$ cat src/rtl/hdmi_pkg.sv
// Shared video constants and fetch FSM encoding for the HDMI line fetcher.
//   HACTIVE / VACTIVE : active pixels per line / active lines per frame
//   fetch_state_t     : IDLE (waiting for a request), ISSUE (sending read
//                       bursts), DRAIN (all bursts sent, waiting for the
//                       last beat of the line)
package hdmi_pkg;
  localparam int HACTIVE = 1280;
  localparam int VACTIVE = 720;

  typedef enum logic [1:0] {IDLE, ISSUE, DRAIN} fetch_state_t;
endpackage

$ cat src/rtl/hdmi_line_fetcher.sv
// Avalon-MM burst read master that fetches one video line per request from
// the frame buffer and streams it out as one Avalon-ST packet (SOP/EOP).
// Ports:
//   clk, reset                 system clock, synchronous active-high reset
//   line_request_i             pulse: fetch the next line
//   frame_sync_i               pulse: next line fetched is line 0
//   frame_base_i/_valid_i      frame base, takes effect at the next line 0
//   avm_*                      Avalon-MM read master (address, read,
//                              burstcount, waitrequest, readdata(valid))
//   aso_src_*                  Avalon-ST source, no backpressure
//   busy_o                     line fetch in progress
//   overrun_o                  sticky: request arrived while busy
module hdmi_line_fetcher
  import hdmi_pkg::*;
#(
  parameter int DATA_WIDTH  = 32,
  parameter int ADDR_WIDTH  = 32,
  parameter int LINE_PIXELS = HACTIVE,
  parameter int FRAME_LINES = VACTIVE,
  parameter int BURST_LEN   = 64,
  parameter int LINE_STRIDE = 5120,
  parameter int MAX_PENDING = 4
) (
  input  logic                         clk,
  input  logic                         reset,
  input  logic                         line_request_i,
  input  logic                         frame_sync_i,
  input  logic [ADDR_WIDTH-1:0]        frame_base_i,
  input  logic                         frame_base_valid_i,
  output logic [ADDR_WIDTH-1:0]        avm_address_o,
  output logic                         avm_read_o,
  output logic [$clog2(BURST_LEN):0]   avm_burstcount_o,
  input  logic                         avm_waitrequest_i,
  input  logic [DATA_WIDTH-1:0]        avm_readdata_i,
  input  logic                         avm_readdatavalid_i,
  output logic                         aso_src_valid_o,
  output logic [DATA_WIDTH-1:0]        aso_src_data_o,
  output logic                         aso_src_startofpacket_o,
  output logic                         aso_src_endofpacket_o,
  output logic                         busy_o,
  output logic                         overrun_o
);
  localparam int BCW = $clog2(BURST_LEN) + 1;
  localparam int PXW = $clog2(LINE_PIXELS + 1);
  localparam int LIW = $clog2(FRAME_LINES + 1);
  localparam int PDW = $clog2(MAX_PENDING + 1);
  localparam int BBW = $clog2(BURST_LEN + 1);

  fetch_state_t          state_q, state_d;
  logic [LIW-1:0]        line_idx_q, line_idx_d;
  logic [ADDR_WIDTH-1:0] base_q, base_d;
  logic [ADDR_WIDTH-1:0] shadow_q, shadow_d;
  logic                  sync_pend_q, sync_pend_d;
  logic [ADDR_WIDTH-1:0] addr_q, addr_d;
  logic [PXW-1:0]        words_left_q, words_left_d;  // words not yet requested
  logic [PDW-1:0]        pending_q, pending_d;
  logic [PXW-1:0]        rx_cnt_q, rx_cnt_d;          // beats received this line
  logic [BBW-1:0]        bbeat_q, bbeat_d;            // beat index inside current burst
  logic                  out_vld_q, sop_q, eop_q, overrun_q;
  logic [DATA_WIDTH-1:0] out_data_q;

  logic [BCW-1:0] burst_cnt;
  logic           rd, acc, beat_ok, burst_last;

  // Full bursts until the tail; burstcount is 0 outside ISSUE since words_left is 0.
  always_comb begin
    if (int'(words_left_q) >= BURST_LEN) burst_cnt = BCW'(BURST_LEN);
    else                                 burst_cnt = BCW'(words_left_q);
  end

  // read depends only on state and pending, and pending cannot rise while a
  // command is stalled, so the command stays asserted through waitrequest.
  assign rd         = (state_q == ISSUE) && (pending_q != PDW'(MAX_PENDING));
  assign acc        = rd && !avm_waitrequest_i;
  // Beats are only taken while a line is active; stale beats are dropped.
  assign beat_ok    = avm_readdatavalid_i && (state_q != IDLE) &&
                      (rx_cnt_q != PXW'(LINE_PIXELS));
  assign burst_last = beat_ok && ((bbeat_q == BBW'(BURST_LEN - 1)) ||
                                  (rx_cnt_q == PXW'(LINE_PIXELS - 1)));

  always_comb begin
    state_d      = state_q;
    line_idx_d   = line_idx_q;
    base_d       = base_q;
    shadow_d     = shadow_q;
    sync_pend_d  = sync_pend_q;
    addr_d       = addr_q;
    words_left_d = words_left_q;
    rx_cnt_d     = rx_cnt_q;
    bbeat_d      = bbeat_q;
    pending_d    = pending_q + PDW'(acc) - PDW'(burst_last);

    if (frame_base_valid_i) shadow_d = frame_base_i;
    if (frame_sync_i)       sync_pend_d = 1'b1;

    if (beat_ok) begin
      rx_cnt_d = rx_cnt_q + PXW'(1);
      bbeat_d  = burst_last ? '0 : bbeat_q + BBW'(1);
    end

    unique case (state_q)
      IDLE: if (line_request_i) begin
        state_d      = ISSUE;
        words_left_d = PXW'(LINE_PIXELS);
        rx_cnt_d     = '0;
        bbeat_d      = '0;
        sync_pend_d  = 1'b0;
        // A pending (or simultaneous) frame sync restarts the frame here.
        if (sync_pend_q || frame_sync_i) begin
          line_idx_d = '0;
          base_d     = shadow_q;
          addr_d     = shadow_q;
        end else begin
          addr_d = base_q + ADDR_WIDTH'(line_idx_q) * ADDR_WIDTH'(LINE_STRIDE);
        end
      end
      ISSUE: if (acc) begin
        addr_d       = addr_q + ADDR_WIDTH'(burst_cnt) * ADDR_WIDTH'(DATA_WIDTH / 8);
        words_left_d = words_left_q - PXW'(burst_cnt);
        if (words_left_q == PXW'(burst_cnt)) state_d = DRAIN;
      end
      DRAIN: if (eop_q) begin
        state_d = IDLE;
        if (line_idx_q == LIW'(FRAME_LINES - 1)) begin
          line_idx_d = '0;
          base_d     = shadow_q;
        end else begin
          line_idx_d = line_idx_q + LIW'(1);
        end
      end
      default: state_d = IDLE;
    endcase
  end

  always_ff @(posedge clk) begin
    if (reset) begin
      state_q      <= IDLE;
      line_idx_q   <= '0;
      base_q       <= '0;
      shadow_q     <= '0;
      sync_pend_q  <= 1'b0;
      addr_q       <= '0;
      words_left_q <= '0;
      pending_q    <= '0;
      rx_cnt_q     <= '0;
      bbeat_q      <= '0;
      out_vld_q    <= 1'b0;
      out_data_q   <= '0;
      sop_q        <= 1'b0;
      eop_q        <= 1'b0;
      overrun_q    <= 1'b0;
    end else begin
      state_q      <= state_d;
      line_idx_q   <= line_idx_d;
      base_q       <= base_d;
      shadow_q     <= shadow_d;
      sync_pend_q  <= sync_pend_d;
      addr_q       <= addr_d;
      words_left_q <= words_left_d;
      pending_q    <= pending_d;
      rx_cnt_q     <= rx_cnt_d;
      bbeat_q      <= bbeat_d;
      out_vld_q    <= beat_ok;
      out_data_q   <= avm_readdata_i;
      sop_q        <= beat_ok && (rx_cnt_q == '0);
      eop_q        <= beat_ok && (rx_cnt_q == PXW'(LINE_PIXELS - 1));
      if (line_request_i && (state_q != IDLE)) overrun_q <= 1'b1;
    end
  end

  assign avm_address_o           = addr_q;
  assign avm_read_o              = rd;
  assign avm_burstcount_o        = burst_cnt;
  assign aso_src_valid_o         = out_vld_q;
  assign aso_src_data_o          = out_data_q;
  assign aso_src_startofpacket_o = sop_q;
  assign aso_src_endofpacket_o   = eop_q;
  assign busy_o                  = (state_q != IDLE);
  assign overrun_o               = overrun_q;
endmodule

$ cat config.mk
export PLATFORM = asap7
export DESIGN_NAME = hdmi_line_fetcher
export DESIGN_NICKNAME = d
export VERILOG_FILES = /design/src/rtl/hdmi_pkg.sv /design/src/rtl/hdmi_line_fetcher.sv
export SDC_FILE = /design/constraint.sdc
export NUM_CORES = 1
export LEC_CHECK = 0
export ABC_AREA = 1
export BUFFER_PORTS_ARGS = -buffer_cell BUFx2_ASAP7_75t_R
export CAP_MARGIN = 20
export CORE_ASPECT_RATIO = 0.9
export CORE_MARGIN = 1
export CORE_UTILIZATION = 59
export CORNER = BC
export CTS_CLUSTER_DIAMETER = 40
export CTS_CLUSTER_SIZE = 40
export DETAILED_ROUTE_END_ITERATION = 10
export PLACE_DENSITY = 0.82
export RECOVER_POWER = 50
export SYNTH_ARGS = -nofsm -noshare
export SYNTH_HDL_FRONTEND = slang
export SYNTH_SLANG_ARGS = --single-unit
export TNS_END_PERCENT = 10
$ cat constraint.sdc
# times in ps, capacitances in fF
create_clock -name clk -period 496 [get_ports clk]
set_input_delay 24.8 -clock clk [delete_from_list [all_inputs] [get_ports clk]]
set_output_delay 24.8 -clock clk [all_outputs]
set_load 1 [all_outputs]
$ cat asap7_excerpts/config.mk
# Excerpt of asap7/config.mk
# A value set with ?= is a default, which the design's own settings replace.
export DONT_USE_CELLS          = *x1p*_ASAP7* *xp*_ASAP7*
export DONT_USE_CELLS          += SDF* ICG*
export PLACE_DENSITY ?= 0.60
export MIN_ROUTING_LAYER       ?= M2
export MIN_CLK_ROUTING_LAYER   ?= M4
export MAX_ROUTING_LAYER       ?= M7
$ cat asap7_excerpts/tech.lef
# Excerpt of asap7/lef/asap7_tech_1x_201209.lef
LAYER M1
  TYPE ROUTING ;
  DIRECTION VERTICAL ;
  PITCH 0.036 ;
  WIDTH 0.018 ;
END M1
LAYER M2
  TYPE ROUTING ;
  DIRECTION HORIZONTAL ;
  WIDTH 0.018 ;
  PITCH 0.045 0.036 ;
END M2
LAYER M3
  TYPE ROUTING ;
  DIRECTION VERTICAL ;
  PITCH 0.036 ;
  WIDTH 0.018 ;
END M3
LAYER M4
  TYPE ROUTING ;
  DIRECTION HORIZONTAL ;
  PITCH 0.048 ;
  WIDTH 0.024 ;
END M4
LAYER M5
  TYPE ROUTING ;
  DIRECTION VERTICAL ;
  PITCH 0.048 ;
  WIDTH 0.024 ;
END M5
LAYER M6
  TYPE ROUTING ;
  DIRECTION HORIZONTAL ;
  PITCH 0.064 ;
  WIDTH 0.032 ;
END M6
LAYER M7
  TYPE ROUTING ;
  DIRECTION VERTICAL ;
  PITCH 0.064 ;
  WIDTH 0.032 ;
  TYPE ROUTING ;
  DIRECTION VERTICAL ;
END M7
# Excerpt of asap7/lef/asap7sc7p5t_28_R_1x_220121a.lef
SITE asap7sc7p5t
  CLASS CORE ;
  SIZE 0.054 BY 0.270 ;
END asap7sc7p5t
$ cat asap7_excerpts/setRC.tcl
# Excerpt of asap7/setRC.tcl
# kohm/um and fF/um, for estimates until the routed wires are extracted.
set_layer_rc -layer M2 -resistance 4.62311E-02 -capacitance 1.84542E-01
set_layer_rc -layer M3 -resistance 3.63251E-02 -capacitance 1.53955E-01
set_layer_rc -layer M4 -resistance 2.03083E-02 -capacitance 1.89434E-01
set_layer_rc -layer M5 -resistance 1.93005E-02 -capacitance 1.71593E-01
set_layer_rc -layer M6 -resistance 1.18619E-02 -capacitance 1.76146E-01
set_layer_rc -layer M7 -resistance 1.25311E-02 -capacitance 1.47030E-01
set_wire_rc -signal -resistance 3.23151E-02 -capacitance 1.73323E-01
set_wire_rc -clock -resistance 5.13971E-02 -capacitance 1.44549E-01
$ cat asap7_excerpts/cells.lib
/* Excerpt of the cell library that the flow read, with its values unchanged. Cells: for some kinds
   of gate, the type with the most instances after synthesis of run 1. It also covers part of the
   worst setup path after synthesis of run 1. Delay tables are given for some arcs of that path, cut
   to the rows and columns near its slews and loads. Where several tables fit an arc's edges, the
   slowest sets its delay; tables that set no delay on this path are left out. The other tables are
   samples, cut to their first index points. All files have the units and conditions of the first.
   Other cells, attributes and tables are omitted. */
/* asap7/lib/NLDM/asap7sc7p5t_AO_RVT_FF_nldm_211120.lib.gz */
library (asap7sc7p5t_AO_RVT_FF_nldm_211120) {
  delay_model : table_lookup;
  capacitive_load_unit (1,ff);
  leakage_power_unit : "1pW";
  time_unit : "1ps";
  voltage_unit : "1V";
  input_threshold_pct_fall : 50;
  input_threshold_pct_rise : 50;
  nom_temperature : 0;
  nom_voltage : 0.77;
  output_threshold_pct_fall : 50;
  output_threshold_pct_rise : 50;
  slew_lower_threshold_pct_fall : 10;
  slew_lower_threshold_pct_rise : 10;
  slew_upper_threshold_pct_fall : 90;
  slew_upper_threshold_pct_rise : 90;
  operating_conditions (PVT_0P77V_0C) {
    process : 1;
    temperature : 0;
    voltage : 0.77;
  }
  cell (AO21x1_ASAP7_75t_R) {
    area : 0.08748;
    leakage_power () {
      value : 82.0151;
    }
    pin (Y) {
      direction : output;
      function : "(A1 * A2) + (B)";
    }
    pin (A1) {
      direction : input;
      capacitance : 0.620008;
      rise_capacitance : 0.620008;
      fall_capacitance : 0.611597;
    }
    pin (A2) {
      direction : input;
      capacitance : 0.634173;
      rise_capacitance : 0.634173;
      fall_capacitance : 0.634001;
    }
    pin (B) {
      direction : input;
      capacitance : 0.634463;
      rise_capacitance : 0.626818;
      fall_capacitance : 0.634463;
    }
  }
}
/* asap7/lib/NLDM/asap7sc7p5t_INVBUF_RVT_FF_nldm_220122.lib.gz */
library (asap7sc7p5t_INVBUF_RVT_FF_nldm_211120) {
  cell (INVx1_ASAP7_75t_R) {
    area : 0.04374;
    leakage_power () {
      value : 32.6162;
    }
    pin (Y) {
      direction : output;
      function : "!A";
    }
    pin (A) {
      direction : input;
      capacitance : 0.683716;
      rise_capacitance : 0.683678;
      fall_capacitance : 0.683716;
    }
  }
}
/* asap7/lib/NLDM/asap7sc7p5t_OA_RVT_FF_nldm_211120.lib.gz */
library (asap7sc7p5t_OA_RVT_FF_nldm_211120) {
  power_lut_template (power_template_7x7_x1) {
    variable_1 : input_transition_time;
    variable_2 : total_output_net_capacitance;
  }
  cell (OA21x2_ASAP7_75t_R) {
    area : 0.10206;
    leakage_power () {
      value : 118.393;
    }
    pin (Y) {
      direction : output;
      function : "(A1 * B) + (A2 * B)";
      internal_power () {
        related_pin : "B";
        when : "(!A1 * A2)";
        rise_power (power_template_7x7_x1) {
          index_1 ("5, 10, 20");
          index_2 ("1.44, 2.88");
          values ( \
            "0.2211, 0.231332", \
            "0.215092, 0.224645", \
            "0.210249, 0.217085" \
          );
        }
      }
    }
    pin (A1) {
      direction : input;
      capacitance : 0.618357;
      rise_capacitance : 0.61012;
      fall_capacitance : 0.618357;
    }
    pin (A2) {
      direction : input;
      capacitance : 0.64849;
      rise_capacitance : 0.64849;
      fall_capacitance : 0.648421;
    }
    pin (B) {
      direction : input;
      capacitance : 0.636321;
      rise_capacitance : 0.636321;
      fall_capacitance : 0.629252;
    }
  }
}
/* asap7/lib/NLDM/asap7sc7p5t_SIMPLE_RVT_FF_nldm_211120.lib.gz */
library (asap7sc7p5t_SIMPLE_RVT_FF_nldm_250407) {
  lu_table_template (delay_template_7x7) {
    variable_1 : input_net_transition;
    variable_2 : total_output_net_capacitance;
  }
  cell (FAx1_ASAP7_75t_R) {
    area : 0.20412;
    pin (CON) {
      direction : output;
      function : "(!A * !B) + (!A * !CI) + (!B * !CI)";
      timing () {
        related_pin : "A";
        timing_sense : negative_unate;
        timing_type : combinational;
        when : "(B * !CI)";
        cell_rise (delay_template_7x7) {
          index_1 ("20, 40");
          index_2 ("0.72, 1.44, 2.88, 5.76");
          values ( \
            "17.8778, 21.6702, 29.188, 44.1122", \
            "21.6388, 25.9933, 33.9715, 48.9465" \
          );
        }
      }
    }
    pin (SN) {
      direction : output;
      function : "(A * B * !CI) + (A * !B * CI) + (!A * B * CI) + (!A * !B * !CI)";
    }
    pin (A) {
      direction : input;
      capacitance : 2.04328;
      rise_capacitance : 2.04328;
      fall_capacitance : 2.0414;
    }
    pin (B) {
      direction : input;
      capacitance : 2.24198;
      rise_capacitance : 2.23871;
      fall_capacitance : 2.24198;
    }
    pin (CI) {
      direction : input;
      capacitance : 1.65129;
      rise_capacitance : 1.64904;
      fall_capacitance : 1.65129;
    }
  }
  cell (NAND2x1_ASAP7_75t_R) {
    area : 0.08748;
    cell_leakage_power : 73.0228;
    leakage_power () {
      value : 73.0228;
    }
    pin (Y) {
      direction : output;
      function : "(!A) + (!B)";
    }
    pin (A) {
      direction : input;
      capacitance : 1.07898;
      rise_capacitance : 1.07898;
      fall_capacitance : 1.04531;
    }
    pin (B) {
      direction : input;
      capacitance : 1.08055;
      rise_capacitance : 1.07894;
      fall_capacitance : 1.08055;
    }
  }
  cell (NAND2x2_ASAP7_75t_R) {
    area : 0.1458;
    pin (Y) {
      direction : output;
      function : "(!A) + (!B)";
      timing () {
        related_pin : "B";
        timing_sense : negative_unate;
        timing_type : combinational;
        cell_fall (delay_template_7x7) {
          index_1 ("5, 10, 20, 40");
          index_2 ("1.44, 2.88, 5.76");
          values ( \
            "5.19586, 6.74077, 9.7204", \
            "6.33679, 8.18775, 11.2237", \
            "7.66387, 10.1078, 13.9841", \
            "9.16517, 12.4305, 17.5801" \
          );
        }
      }
    }
    pin (A) {
      direction : input;
      capacitance : 2.09909;
      rise_capacitance : 2.09909;
      fall_capacitance : 2.03619;
    }
    pin (B) {
      direction : input;
      capacitance : 2.22176;
      rise_capacitance : 2.21795;
      fall_capacitance : 2.22176;
    }
  }
  cell (NOR2x1_ASAP7_75t_R) {
    area : 0.08748;
    pin (Y) {
      direction : output;
      function : "(!A * !B)";
      timing () {
        related_pin : "B";
        timing_sense : negative_unate;
        timing_type : combinational;
        cell_fall (delay_template_7x7) {
          index_1 ("10, 20, 40");
          index_2 ("2.88, 5.76");
          values ( \
            "12.5792, 19.3799", \
            "15.6103, 22.5113", \
            "20.0074, 28.5541" \
          );
        }
      }
    }
    pin (A) {
      direction : input;
      capacitance : 1.08944;
      rise_capacitance : 1.05275;
      fall_capacitance : 1.08944;
    }
    pin (B) {
      direction : input;
      capacitance : 1.10419;
      rise_capacitance : 1.10419;
      fall_capacitance : 1.10223;
    }
  }
  cell (XOR2x2_ASAP7_75t_R) {
    area : 0.16038;
    pin (Y) {
      direction : output;
      function : "(A * !B) + (!A * B)";
      timing () {
        related_pin : "A";
        timing_sense : non_unate;
        timing_type : combinational;
        cell_rise (delay_template_7x7) {
          index_1 ("10, 20");
          index_2 ("1.44, 2.88");
          values ( \
            "24.9618, 27.5928", \
            "27.5547, 30.1879" \
          );
        }
      }
    }
    pin (A) {
      direction : input;
      capacitance : 0.995826;
      rise_capacitance : 0.918719;
      fall_capacitance : 0.995826;
    }
    pin (B) {
      direction : input;
      capacitance : 1.08174;
      rise_capacitance : 1.08174;
      fall_capacitance : 1.0752;
    }
  }
}
/* asap7/lib/NLDM/asap7sc7p5t_SEQ_RVT_FF_nldm_220123.lib */
library (asap7sc7p5t_SEQ_RVT_FF_nldm_220123) {
  lu_table_template (delay_template_7x7) {
    variable_1 : input_net_transition;
    variable_2 : total_output_net_capacitance;
  }
  power_lut_template (passive_power_template_7x1) {
    variable_1 : input_transition_time;
  }
  cell (DFFHQNx1_ASAP7_75t_R) {
    area : 0.2916;
    leakage_power () {
      value : 150.698;
    }
    pin (QN) {
      direction : output;
      function : "IQN";
      timing () {
        related_pin : "CLK";
        timing_sense : non_unate;
        timing_type : rising_edge;
        cell_rise (delay_template_7x7) {
          index_1 ("5, 10, 20");
          index_2 ("2.88, 5.76");
          values ( \
            "42.5329, 51.6495", \
            "44.0722, 53.2093", \
            "46.6707, 55.7888" \
          );
        }
      }
    }
    pin (CLK) {
      direction : input;
      capacitance : 0.52201;
      rise_capacitance : 0.517449;
      fall_capacitance : 0.52201;
      internal_power () {
        when : "(!D * !QN)";
        fall_power (passive_power_template_7x1) {
          index_1 ("5, 10, 20");
          values ( \
            "0.729938, 0.724046, 0.718802" \
          );
        }
      }
    }
    pin (D) {
      direction : input;
      capacitance : 0.62135;
      rise_capacitance : 0.62135;
      fall_capacitance : 0.619256;
    }
    ff (IQN,IQNN) {
      clocked_on : "CLK";
      next_state : "!D";
    }
  }
}
* Word-level counts from Yosys, hierarchy flattened
Cells that the tools add are included.
Word-level totals: bits in registers 177, logic and storage cells 92
Cells by class: add/subtract/negate cells 8, multipliers 1, order comparisons 1, equal/unequal tests 14, multiplexer cells 33, reduce and logical (&&, ||, !) cells 20
Operator list (count):
- $mux 32 | 7
- $pmux 32 s2 | 2
- $mux 11 | 5
- $mux 10 | 4
- $mux 7 | 5
- $add 32x23->32 | 1
- $add 32x9->32 | 1
- $pmux 11 s2 | 1
- $pmux 10 s2 | 1
- $mul 10x3->13 const B | 1
- $add 11x1->11 const B | 1
- $eq 11x11->1 const B | 1
- $eq 11x7->1 | 1
- $ge 11x7->1 const B | 1
- $logic_not 11->1 | 1
- $ne 11x11->1 const B | 1
- $sub 11x7->11 | 1
- $add 10x1->10 const B | 1
- $eq 10x10->1 const B | 1
- $ne 2x2->1 const B | 5
- $logic_and 1x1->1 | 8
- $mux 2 | 4
- $reduce_and 4->1 | 2
- $add 7x1->7 const B | 1
- other kinds (15) | 20

* Longest topological paths before layout
Gate-level depths: netlist of run 1.
depth in word-level cells 8, gate-level depth with buffers 20, gate-level depth less buffers 19

* Worst setup path after synthesis of run 1
OpenSTA, ideal clock, no wires.
path kind register to register, from reg line_idx_q[1], to reg addr_q[28] (netlist: avm_address_o[28]), data arrival time 358.9 ps, data required time 480.6 ps, setup slack 121.8 ps, stages on the path, launching flop included 17, buffers on the path 0, period minus slack after synthesis 374.2 ps, cells stage by stage DFFHQNx1 INVx1 FAx1 INVx1 NAND2x1 NOR2x1 NAND2x2 NAND2x2 XOR2x2 XNOR2x2 NOR2x2 AOI21x1 OAI21x1 AND3x1 XOR2x1 OAI21x1 AOI21x1
On the way: word-level cells in the longest chain between the ends 5
RTL lines:
- start: declaration | RTL line hdmi_line_fetcher.sv:50 | logic [LIW-1:0] line_idx_q, line_idx_d;
- start signal: assignment | RTL line hdmi_line_fetcher.sv:154 | line_idx_q <= line_idx_d;
- $mul 10x3->13 | RTL line hdmi_line_fetcher.sv:114 | addr_d = base_q + ADDR_WIDTH'(line_idx_q) * ADDR_WIDTH'(LINE_STRIDE);
- $add 32x23->32 | RTL line hdmi_line_fetcher.sv:114
- $mux 32 | RTL line hdmi_line_fetcher.sv:109 | if (sync_pend_q || frame_sync_i) begin
- $mux 32 | RTL line hdmi_line_fetcher.sv:102 | IDLE: if (line_request_i) begin
- $pmux 32 s2 | RTL line hdmi_line_fetcher.sv:101 | unique case (state_q)
- end signal: assignment | RTL line hdmi_line_fetcher.sv:158 | addr_q <= addr_d;
- end: declaration | RTL line hdmi_line_fetcher.sv:54 | logic [ADDR_WIDTH-1:0] addr_q, addr_d;
Every way passes these cells. The select of a mux whose other input is x is not followed. A chain may end at the register's enable or synchronous reset.

* Worst setup path in the final report of run 1
from reg line_idx_q[2], to reg addr_q[26] (netlist: avm_address_o[26])
Same word-level chain as after synthesis.

* Use of the excerpt's cells after synthesis of run 1
Instances and area:
- INVx1 | count 208, total area 9.098 sq um
- DFFHQNx1 | count 177, total area 51.613 sq um
- OA21x2 | count 108, total area 11.022 sq um
- NAND2x1 | count 104, total area 9.098 sq um
- AO21x1 | count 98, total area 8.573 sq um
- NOR2x1 | count 89, total area 7.786 sq um
- XOR2x2 | count 26, total area 4.170 sq um
- NAND2x2 | count 9, total area 1.312 sq um
- FAx1 | count 6, total area 1.225 sq um
- other types (28) | count 446, total area 49.324 sq um
- total | count 1271, total area 153.221 sq um

* Slew, load and delay along the worst setup path after synthesis of run 1
OpenSTA, ideal clock, no wires.
Start of the path: path kind register to register, clock arrival at the launching flip-flop 0.0 ps
Arc by arc:
- DFFHQNx1 | arc CLK -> QN, edges rise -> rise, slew at the input 0.0 ps, output load 4.91 fF, arc delay 47.4 ps, output arrival 47.4 ps
- INVx1 | arc A -> Y, edges rise -> fall, slew at the input 37.3 ps, output load 3.31 fF, arc delay 19.3 ps, output arrival 66.8 ps
- FAx1 | arc A -> CON, edges fall -> rise, slew at the input 24.3 ps, output load 2.82 fF, arc delay 29.9 ps, output arrival 96.6 ps
- INVx1 | arc A -> Y, edges rise -> fall, slew at the input 48.2 ps, output load 2.09 fF, arc delay 16.5 ps, output arrival 113.1 ps
- NAND2x1 | arc A -> Y, edges fall -> rise, slew at the input 20.6 ps, output load 2.21 fF, arc delay 17.0 ps, output arrival 130.1 ps
- NOR2x1 | arc B -> Y, edges rise -> fall, slew at the input 20.7 ps, output load 4.54 fF, arc delay 19.8 ps, output arrival 149.9 ps
- NAND2x2 | arc B -> Y, edges fall -> rise, slew at the input 28.3 ps, output load 3.63 fF, arc delay 16.0 ps, output arrival 165.9 ps
- NAND2x2 | arc B -> Y, edges rise -> fall, slew at the input 19.0 ps, output load 3.32 fF, arc delay 10.5 ps, output arrival 176.4 ps
- XOR2x2 | arc A -> Y, edges fall -> rise, slew at the input 13.6 ps, output load 2.78 fF, arc delay 28.3 ps, output arrival 204.7 ps
- XNOR2x2 | arc B -> Y, edges rise -> fall, slew at the input 13.1 ps, output load 4.41 fF, arc delay 31.2 ps, output arrival 235.9 ps
- NOR2x2 | arc A -> Y, edges fall -> rise, slew at the input 16.2 ps, output load 3.94 fF, arc delay 12.7 ps, output arrival 248.6 ps
- AOI21x1 | arc A1 -> Y, edges rise -> fall, slew at the input 17.0 ps, output load 2.68 fF, arc delay 13.8 ps, output arrival 262.4 ps
- OAI21x1 | arc A2 -> Y, edges fall -> rise, slew at the input 18.4 ps, output load 7.99 fF, arc delay 29.5 ps, output arrival 291.9 ps
- AND3x1 | arc A -> Y, edges rise -> rise, slew at the input 51.7 ps, output load 2.78 fF, arc delay 31.6 ps, output arrival 323.4 ps
- XOR2x1 | arc A -> Y, edges rise -> rise, slew at the input 21.6 ps, output load 1.08 fF, arc delay 18.0 ps, output arrival 341.5 ps
- OAI21x1 | arc A2 -> Y, edges rise -> fall, slew at the input 14.6 ps, output load 1.09 fF, arc delay 8.5 ps, output arrival 350.0 ps
- AOI21x1 | arc A2 -> Y, edges fall -> rise, slew at the input 12.2 ps, output load 0.62 fF, arc delay 8.9 ps, output arrival 358.9 ps
At the end point: data arrival time 358.9 ps, data required time 480.6 ps, setup slack 121.8 ps

==> results_dict.tcl, run 1 <==
set metrics [dict create \
    run_status "complete, but fails checks" \
    failed_checks "max-capacitance violations, max-slew violations" \
    fp.dieH_um 17.3 \
    syn_avg_cell_area_um2 0.121 \
    ff2ff_setup_slack_ps 84 \
    num_rows 56 \
    clock_skew_ps 4.75 \
    drtIter0Drc 194 \
    slew_violations 85 \
    timing.fmax_mhz 2430 \
    r2r_cells 17 \
    die_area_um2 328 \
    clock_latency_ps 65 \
    core_um2 256 \
    hold_start "avm_readdatavalid_i" \
    die-width_um 19.0 \
    grt_pass1_wl_um 5270 \
    start_util_pct 59.8 \
    cts_buffer_depth 2 \
    place.gp.congestion 0.564 \
    worst-setup-path-type "register to register" \
    fin_crit_ps 412 \
    regArea_um2 51.6 \
    hold_path_class "input pin to register" \
    synth_comb_area_leader "compound AO/OA/AOI/OAI gates" \
    io_pins 148 \
    synthDistinctLibCells 37 \
    rr_endpoint "avm_address_o[26]$_SDFFE_PP0P_" \
    post-route-period-util_pct 83.0 \
    synth-seq-cells 177 \
    critPathCaptureType "register" \
    drc 0 \
    synth_compound_area_share_pct 27.7 \
    wl_um 3260 \
    setup_viol 0 \
    insertedDiodeCount 0 \
    multi_input_area_um2 87.6 \
    path_clk_slew_ps 13 \
    hold_depth 4 \
    grt_max_degree 128 \
    grt_pass1_vias 11300 \
    cts_tree "done" \
    yosysSeqAreaShare_pct 33.7 \
    dp_hpwl_um 2210 \
    htree_levels 4 \
    clock-sinks 177 \
    rsz0062_at_grt "false" \
    synth_area_um2 153 \
    holdWs_ps 4.81 \
    worstPathRequired_ps 549 \
    design.final.nets 1661 \
    ant_nets 0 \
    startpoint_type "register" \
    cts_buffers 17 \
    worst_slew_pin_slew_ps 347 \
    fillers 1221 \
    maxCapViolCount 1 \
    p_total_mw 1.50 \
    root_buffer "BUFx4" \
    m3WireLength_um 1650 \
    viasPerCell 6.94 \
    arrival_ps 465 \
    synthSimpleGateAreaFrac_pct 24.1 \
    hold_violations 0 \
    vias 11900 \
    wl_per_cell_um 1.91 \
    syn_nets 1348 \
    slew-limit-headroom_pct -8.34 \
    synth_adder_area_share_pct 0.971 \
    drtPass1Iterations 4 \
    hold_path_end "aso_src_valid_o$_SDFF_PP0_" \
    synth_xor_area_share_pct 4.43 \
    areaGrowthSynthToFinish_pct 19.8 \
    portBuffers 147 \
    worstPathMaxFanout 8 \
    grt.overflow.total 0 \
    synth_warnings 1 \
    setup-tns-final_ps 0 \
    wl_m4_um 294 \
    p_leak_nw 113 \
    power_density_nw_per_um2 8180 \
    drive_above_1_share_pct 41.6 \
    syn_inst 1271 \
    ir_drop_mv 3.38 \
    m2_length_um 1220 \
    reg2reg_from "line_idx_q[2]$_SDFFE_PP0P_" \
    grtUsageTotal_pct 12.2 \
    cts-resized-gates 0 \
]
==> cell usage in the layout, fill, tap and decap left out, drive strengths merged <==
| cell | synthesis | layout |
|---|---|---|
| AND2 | 65 | 65 |
| AND3 | 53 | 53 |
| AND4 | 9 | 9 |
| AND5 | 8 | 8 |
| AO21 | 98 | 98 |
| AO32 | 2 | 2 |
| AOI21 | 71 | 71 |
| AOI211 | 3 | 3 |
| AOI22 | 2 | 2 |
| AOI221 | 11 | 11 |
| BUF | 57 | 373 |
| CKINVDC | 0 | 2 |
| DFFHQN | 177 | 177 |
| FA | 6 | 6 |
| INV | 212 | 220 |
| MAJ | 2 | 2 |
| NAND2 | 113 | 113 |
| NAND3 | 18 | 18 |
| NOR2 | 99 | 99 |
| NOR3 | 5 | 5 |
| OA21 | 108 | 108 |
| OA211 | 38 | 38 |
| OA22 | 1 | 1 |
| OAI21 | 57 | 57 |
| OR2 | 5 | 5 |
| OR3 | 3 | 3 |
| OR4 | 4 | 4 |
| OR5 | 2 | 2 |
| XNOR2 | 12 | 12 |
| XOR2 | 30 | 30 |
==> critical path, stage by stage (launching register included) <==
cell and delay (ps):
DFFHQNx1 63, NOR2x1 21, FAx1 34, INVx1 18
NAND2x1 19, NOR2x1 21, NAND2x2 17, NAND2x2 11
XOR2x2 29, XNOR2x2 32, NOR2x2 13, AOI21x1 15
OAI21x1 32, NAND2x2 19, NOR2x2 14, XOR2x1 18
OAI21x1 9, AOI21x1 11
==> power by group <==
group / switching [mW] / leakage [nW] / total (mW) / internal [mW]
Sequential: 0.0354 / 28.6 / 0.629 / 0.594
Clock: 0.231 / 5.31 / 0.512 / 0.281
Combinational: 0.181 / 79.1 / 0.362 / 0.181
==> through the flow <==
step | setup WS (ps) | util (%) | cell area [um2] | cells
finish | 84.2 | 71.6 | 184 | 1709
global route | 69.5 | 71.6 | 184 | 1709
CTS | 86.8 | 71.6 | 184 | 1708
detailed placement | 88.7 | 63.7 | 163 | 1481
global placement | 96.4 | 63.7 | 163 | 1481
floorplan | 122 | - | 153 | 1271
==> synthesized netlist by cell type, drive strengths merged <==
cell / n / area (um2)
OA211: 38 / 4.43
OR5: 2 / 0.233
AND5: 8 / 0.933
FA: 6 / 1.22
XOR2: 30 / 4.87
DFFHQN: 177 / 51.6
NAND3: 18 / 2.89
INV: 212 / 9.33
OR2: 5 / 0.437
AND4: 9 / 0.919
BUF: 57 / 4.72
OA21: 108 / 11.0
XNOR2: 12 / 1.92
NOR2: 99 / 9.24
AOI22: 2 / 0.292
NOR3: 5 / 0.802
AOI211: 3 / 0.525
MAJ: 2 / 0.262
AND3: 53 / 4.65
AO32: 2 / 0.233
OAI21: 57 / 6.65
OR4: 4 / 0.408
AO21: 98 / 8.57
NAND2: 113 / 10.4
AOI21: 71 / 8.28
AND2: 65 / 5.69
OA22: 1 / 0.146
AOI221: 11 / 2.25
OR3: 3 / 0.262
==> layout make-up <==
type | count | share of cell area [%]
Clock buffer | 22 | 2.54
Clock inverter | 10 | 0.794
Tap cell | 112 | 1.78
Timing Repair Buffer | 351 | 14.0
Sequential cell | 177 | 28.1
Multi-Input combinational cell | 825 | 47.7
Inverter | 212 | 5.09
==> worst max path at each step <==
stage                                    start                              to  depth (start not counted)
CTS                 line_idx_q[2]$_SDFFE_PP0P_  avm_address_o[26]$_SDFFE_PP0P_                         17
finish              line_idx_q[2]$_SDFFE_PP0P_  avm_address_o[26]$_SDFFE_PP0P_                         17
detailed placement  line_idx_q[2]$_SDFFE_PP0P_  avm_address_o[28]$_SDFFE_PP0P_                         16
floorplan           line_idx_q[1]$_SDFFE_PP0P_  avm_address_o[28]$_SDFFE_PP0P_                         16
global route        line_idx_q[2]$_SDFFE_PP0P_  avm_address_o[26]$_SDFFE_PP0P_                         17
global placement    line_idx_q[2]$_SDFFE_PP0P_  avm_address_o[28]$_SDFFE_PP0P_                         16
==> repair_timing <==
action	4_1_cts	5_1_grt
setup buffers	0	0
hold buffers	195	1
endpoints found under the hold margin	66	1
==> logic make-up (layout without fill, tap and decap cells) <==
group | after synthesis | count (layout)
AO/OA/AOI/OAI | 391 | 391
XOR/XNOR | 42 | 42
adder cells (fa/ha/maj) | 8 | 8
buffers and inverters | 269 | 595
flip-flops | 177 | 177
AND/OR/NAND/NOR | 384 | 384
==> metal layers <==
layer	vias up	GRT usage (%)	share of wire [%]
M1	4762	-	-
M2	6342	27.6	37
M3	657	25.9	51
M4	105	2.68	9.0
M5	0	3.00	2.8
M6	0	0	0
M7	-	0	0
==> registers in the layout, indices dropped and copies added, names as in the netlist, 2 cells and up <==
name and flops:
rx_cnt_q 11, aso_src_data_o 32, state_q 2, avm_address_o 32
bbeat_q 7, line_idx_q 10, base_q 32, words_left_q 11
pending_q 3, shadow_q 32
Note: power is estimated with default switching activity, not from simulation.
==> run 2, diff against run 1 <==
==> constraint.sdc (replaced) <==
# times in ps, capacitances in fF
create_clock -name clk -period 396 [get_ports clk]
set_input_delay 19.8 -clock clk [delete_from_list [all_inputs] [get_ports clk]]
set_output_delay 19.8 -clock clk [all_outputs]
set_load 1 [all_outputs]
==> run 2 against run 1 <==
  * The run now ends clean
  * Setup slack worse by 62 ps
  * Cell area up 1.7%
  * Largest cell class unchanged
  * Wire length up 4.7%
  * Critical path depth down 1
  * Sequential share of layout area down 0.48 points
  * Cell count up 2.2%
  * Sequential cell count unchanged
  * Critical endpoint is now avm_address_o[28]$_SDFFE_PP0P_
==> results_dict.tcl, run 2 (synthesis gave the netlist of run 1 again) <==
set metrics [dict create \
    cts-resized-gates 0 \
    cts_buffers 17 \
    slew_violations 0 \
    finish.utilization_pct 72.9 \
    design.final.nets 1698 \
    areaGrowthSynthToFinish_pct 21.9 \
    worstPathRequired_ps 449 \
    worst_slack_ps 21.9 \
    m2_length_um 1220 \
    arrival_ps 427 \
    slowest_delay_ps 40 \
    pwr-share-clk_pct 34.4 \
    cts_tree "done" \
    grt.overflow.total 0 \
    fin_crit_ps 374 \
    setup-tns-final_ps 0 \
    clock_skew_ps 5.25 \
    setup_viol 0 \
    combinationalPowerShare_pct 24.2 \
    worstPathMaxFanout 6 \
    drc 0 \
    p_int_mw 1.31 \
    rsz0062_at_grt "false" \
    wl_per_cell_um 1.95 \
    stdcell_area_um2 187 \
    cts_buffer_depth 2 \
    core_um2 256 \
    r2r_cells 16 \
    grt_pass1_wl_um 5420 \
    final_cell_mix "BUFx2 (370), INVx1 (208), DFFHQNx1 (177)" \
    slew-limit-headroom_pct 41.5 \
    clock_latency_ps 66 \
    insertedDiodeCount 0 \
    worst-setup-path-type "register to register" \
    startpoint_type "register" \
    grtUsageTotal_pct 12.6 \
    drtPass1Iterations 4 \
    dpl_cell_area_um2 164 \
    hold_violations 0 \
    dp_cells 1491 \
    power_frac_seq_pct 41.4 \
    wl_m4_um 328 \
    die_area_um2 328 \
    drtIter0Drc 288 \
    htree_levels 4 \
    hold_depth 5 \
    maxCapViolCount 0 \
    grt_max_degree 53 \
    viasPerCell 7.01 \
    ir_drop_mv 4.06 \
    path_clk_slew_ps 17 \
    clock-sinks 177 \
    die-width_um 19.0 \
    portBuffers 147 \
    path_cells "INVx1 -> FAx1 -> INVx1 -> NAND2x1 -> NOR2x1 -> NAND2x2 -> NAND2x2 -> XOR2x2 -> XNOR2x2 -> NOR2x2 -> AOI21x1 -> OAI21x1 -> AND3x1 -> XOR2x1 -> OAI21x1 -> AOI21x1" \
    timing.fmax_mhz 2670 \
    wl_um 3410 \
    final_common_cell "BUFx2" \
    root_buffer "BUFx4" \
    worst_slew_pin_slew_ps 187 \
    post-route-period-util_pct 94.5 \
    p_leak_nw 116 \
    sw_frac_of_total_pct 31.2 \
    place.gp.congestion 0.571 \
    power_density_nw_per_um2 10200 \
    critPathCaptureType "register" \
    num_rows 56 \
    hold_path_class "input pin to register" \
    dp_hpwl_um 2260 \
    ant_nets 0 \
    p_switching_mw 0.595 \
    pre_cts_ws_ps 20.5 \
    instances_no_fill 1746 \
    io_pins 148 \
    start_util_pct 59.8 \
    grt_pass1_vias 11500 \
    fp.dieH_um 17.3 \
    cpMaxStageDelayCell "DFFHQNx1" \
    run_status "finished clean" \
    drive_above_1_share_pct 42.9 \
    vias 12200 \
    m3WireLength_um 1780 \
]
run 2: cell types whose count changed in the layout (fill, tap and decap cells not counted), sizes merged:
cell / delta
BUF: +34
CKINVDC: +1
INV: +2
run 2: final cells by class:
class | instances | area [um2]
inverter | 212 | 9.33
timing repair buffer | 388 | 28.6
clock inverter | 13 | 2.19
tap | 112 | 3.27
fill | 1165 | 69.6
clock buffer | 19 | 4.24
multi-input combinational | 825 | 87.6
sequential | 177 | 51.6
run 2: final timing paths:
kind	slack, ps	to	startpoint
worst max-delay path	22	avm_address_o[28]$_SDFFE_PP0P_	line_idx_q[1]$_SDFFE_PP0P_
worst min-delay path	2	shadow_q[8]$_SDFFE_PP0P_	frame_base_i[8]
worst max register to register	22	avm_address_o[28]$_SDFFE_PP0P_	line_idx_q[1]$_SDFFE_PP0P_
worst min register to register	43	avm_address_o[10]$_SDFFE_PP0P_	avm_address_o[10]$_SDFFE_PP0P_
run 2: stage by stage:
| step | hold slack, ps | power, mW |
|---|---|---|
| finish | 2.44 | 1.90 |
| global route | 0.0583 | 1.94 |
| CTS | 0.0412 | 1.89 |
| detailed placement | 33.6 | 1.21 |
| global placement | 33.5 | 1.21 |
| floorplan | 22.0 | 1.13 |
run 2: per-layer routing:
| metal | part of all wire (%) | vias up | GRT usage, % |
|---|---|---|---|
| M1 | - | 4833 | - |
| M7 | 0 | - | 0 |
| M2 | 36 | 6539 | 28.5 |
| M5 | 2.7 | 0 | 2.79 |
| M4 | 9.6 | 113 | 2.54 |
| M3 | 52 | 754 | 27.0 |
| M6 | 0 | 0 | 0 |
run 2: power groups by stage:
| stage | logic [mW] | clock network, mW | registers, mW |
|---|---|---|---|
| after detailed placement | 0.403 | 0 | 0.807 |
| after global routing | 0.479 | 0.674 | 0.790 |
| after floorplan | 0.330 | 0 | 0.802 |
| after global placement | 0.399 | 0 | 0.807 |
| final | 0.461 | 0.655 | 0.788 |
| after CTS | 0.450 | 0.652 | 0.787 |
run 2: critical path: cells and delay by family, from the launching register on:
| kind | cells | cell delay [ps] |
|---|---|---|
| XOR/XNOR | 3 | 79 |
| AND/OR/NAND/NOR | 6 | 111 |
| buffers and inverters | 2 | 33 |
| flip-flops | 1 | 40 |
| AO/OA/AOI/OAI | 4 | 63 |
| adder cells (fa/ha/maj) | 1 | 31 |
run 2: timing repair:
| item | CTS | global route |
|---|---|---|
| hold buffers | 202 | 18 |
| setup buffers | 0 | 3 |
| hold endpoints to repair | 70 | 18 |
| endpoints found under the setup margin | 0 | 1 |
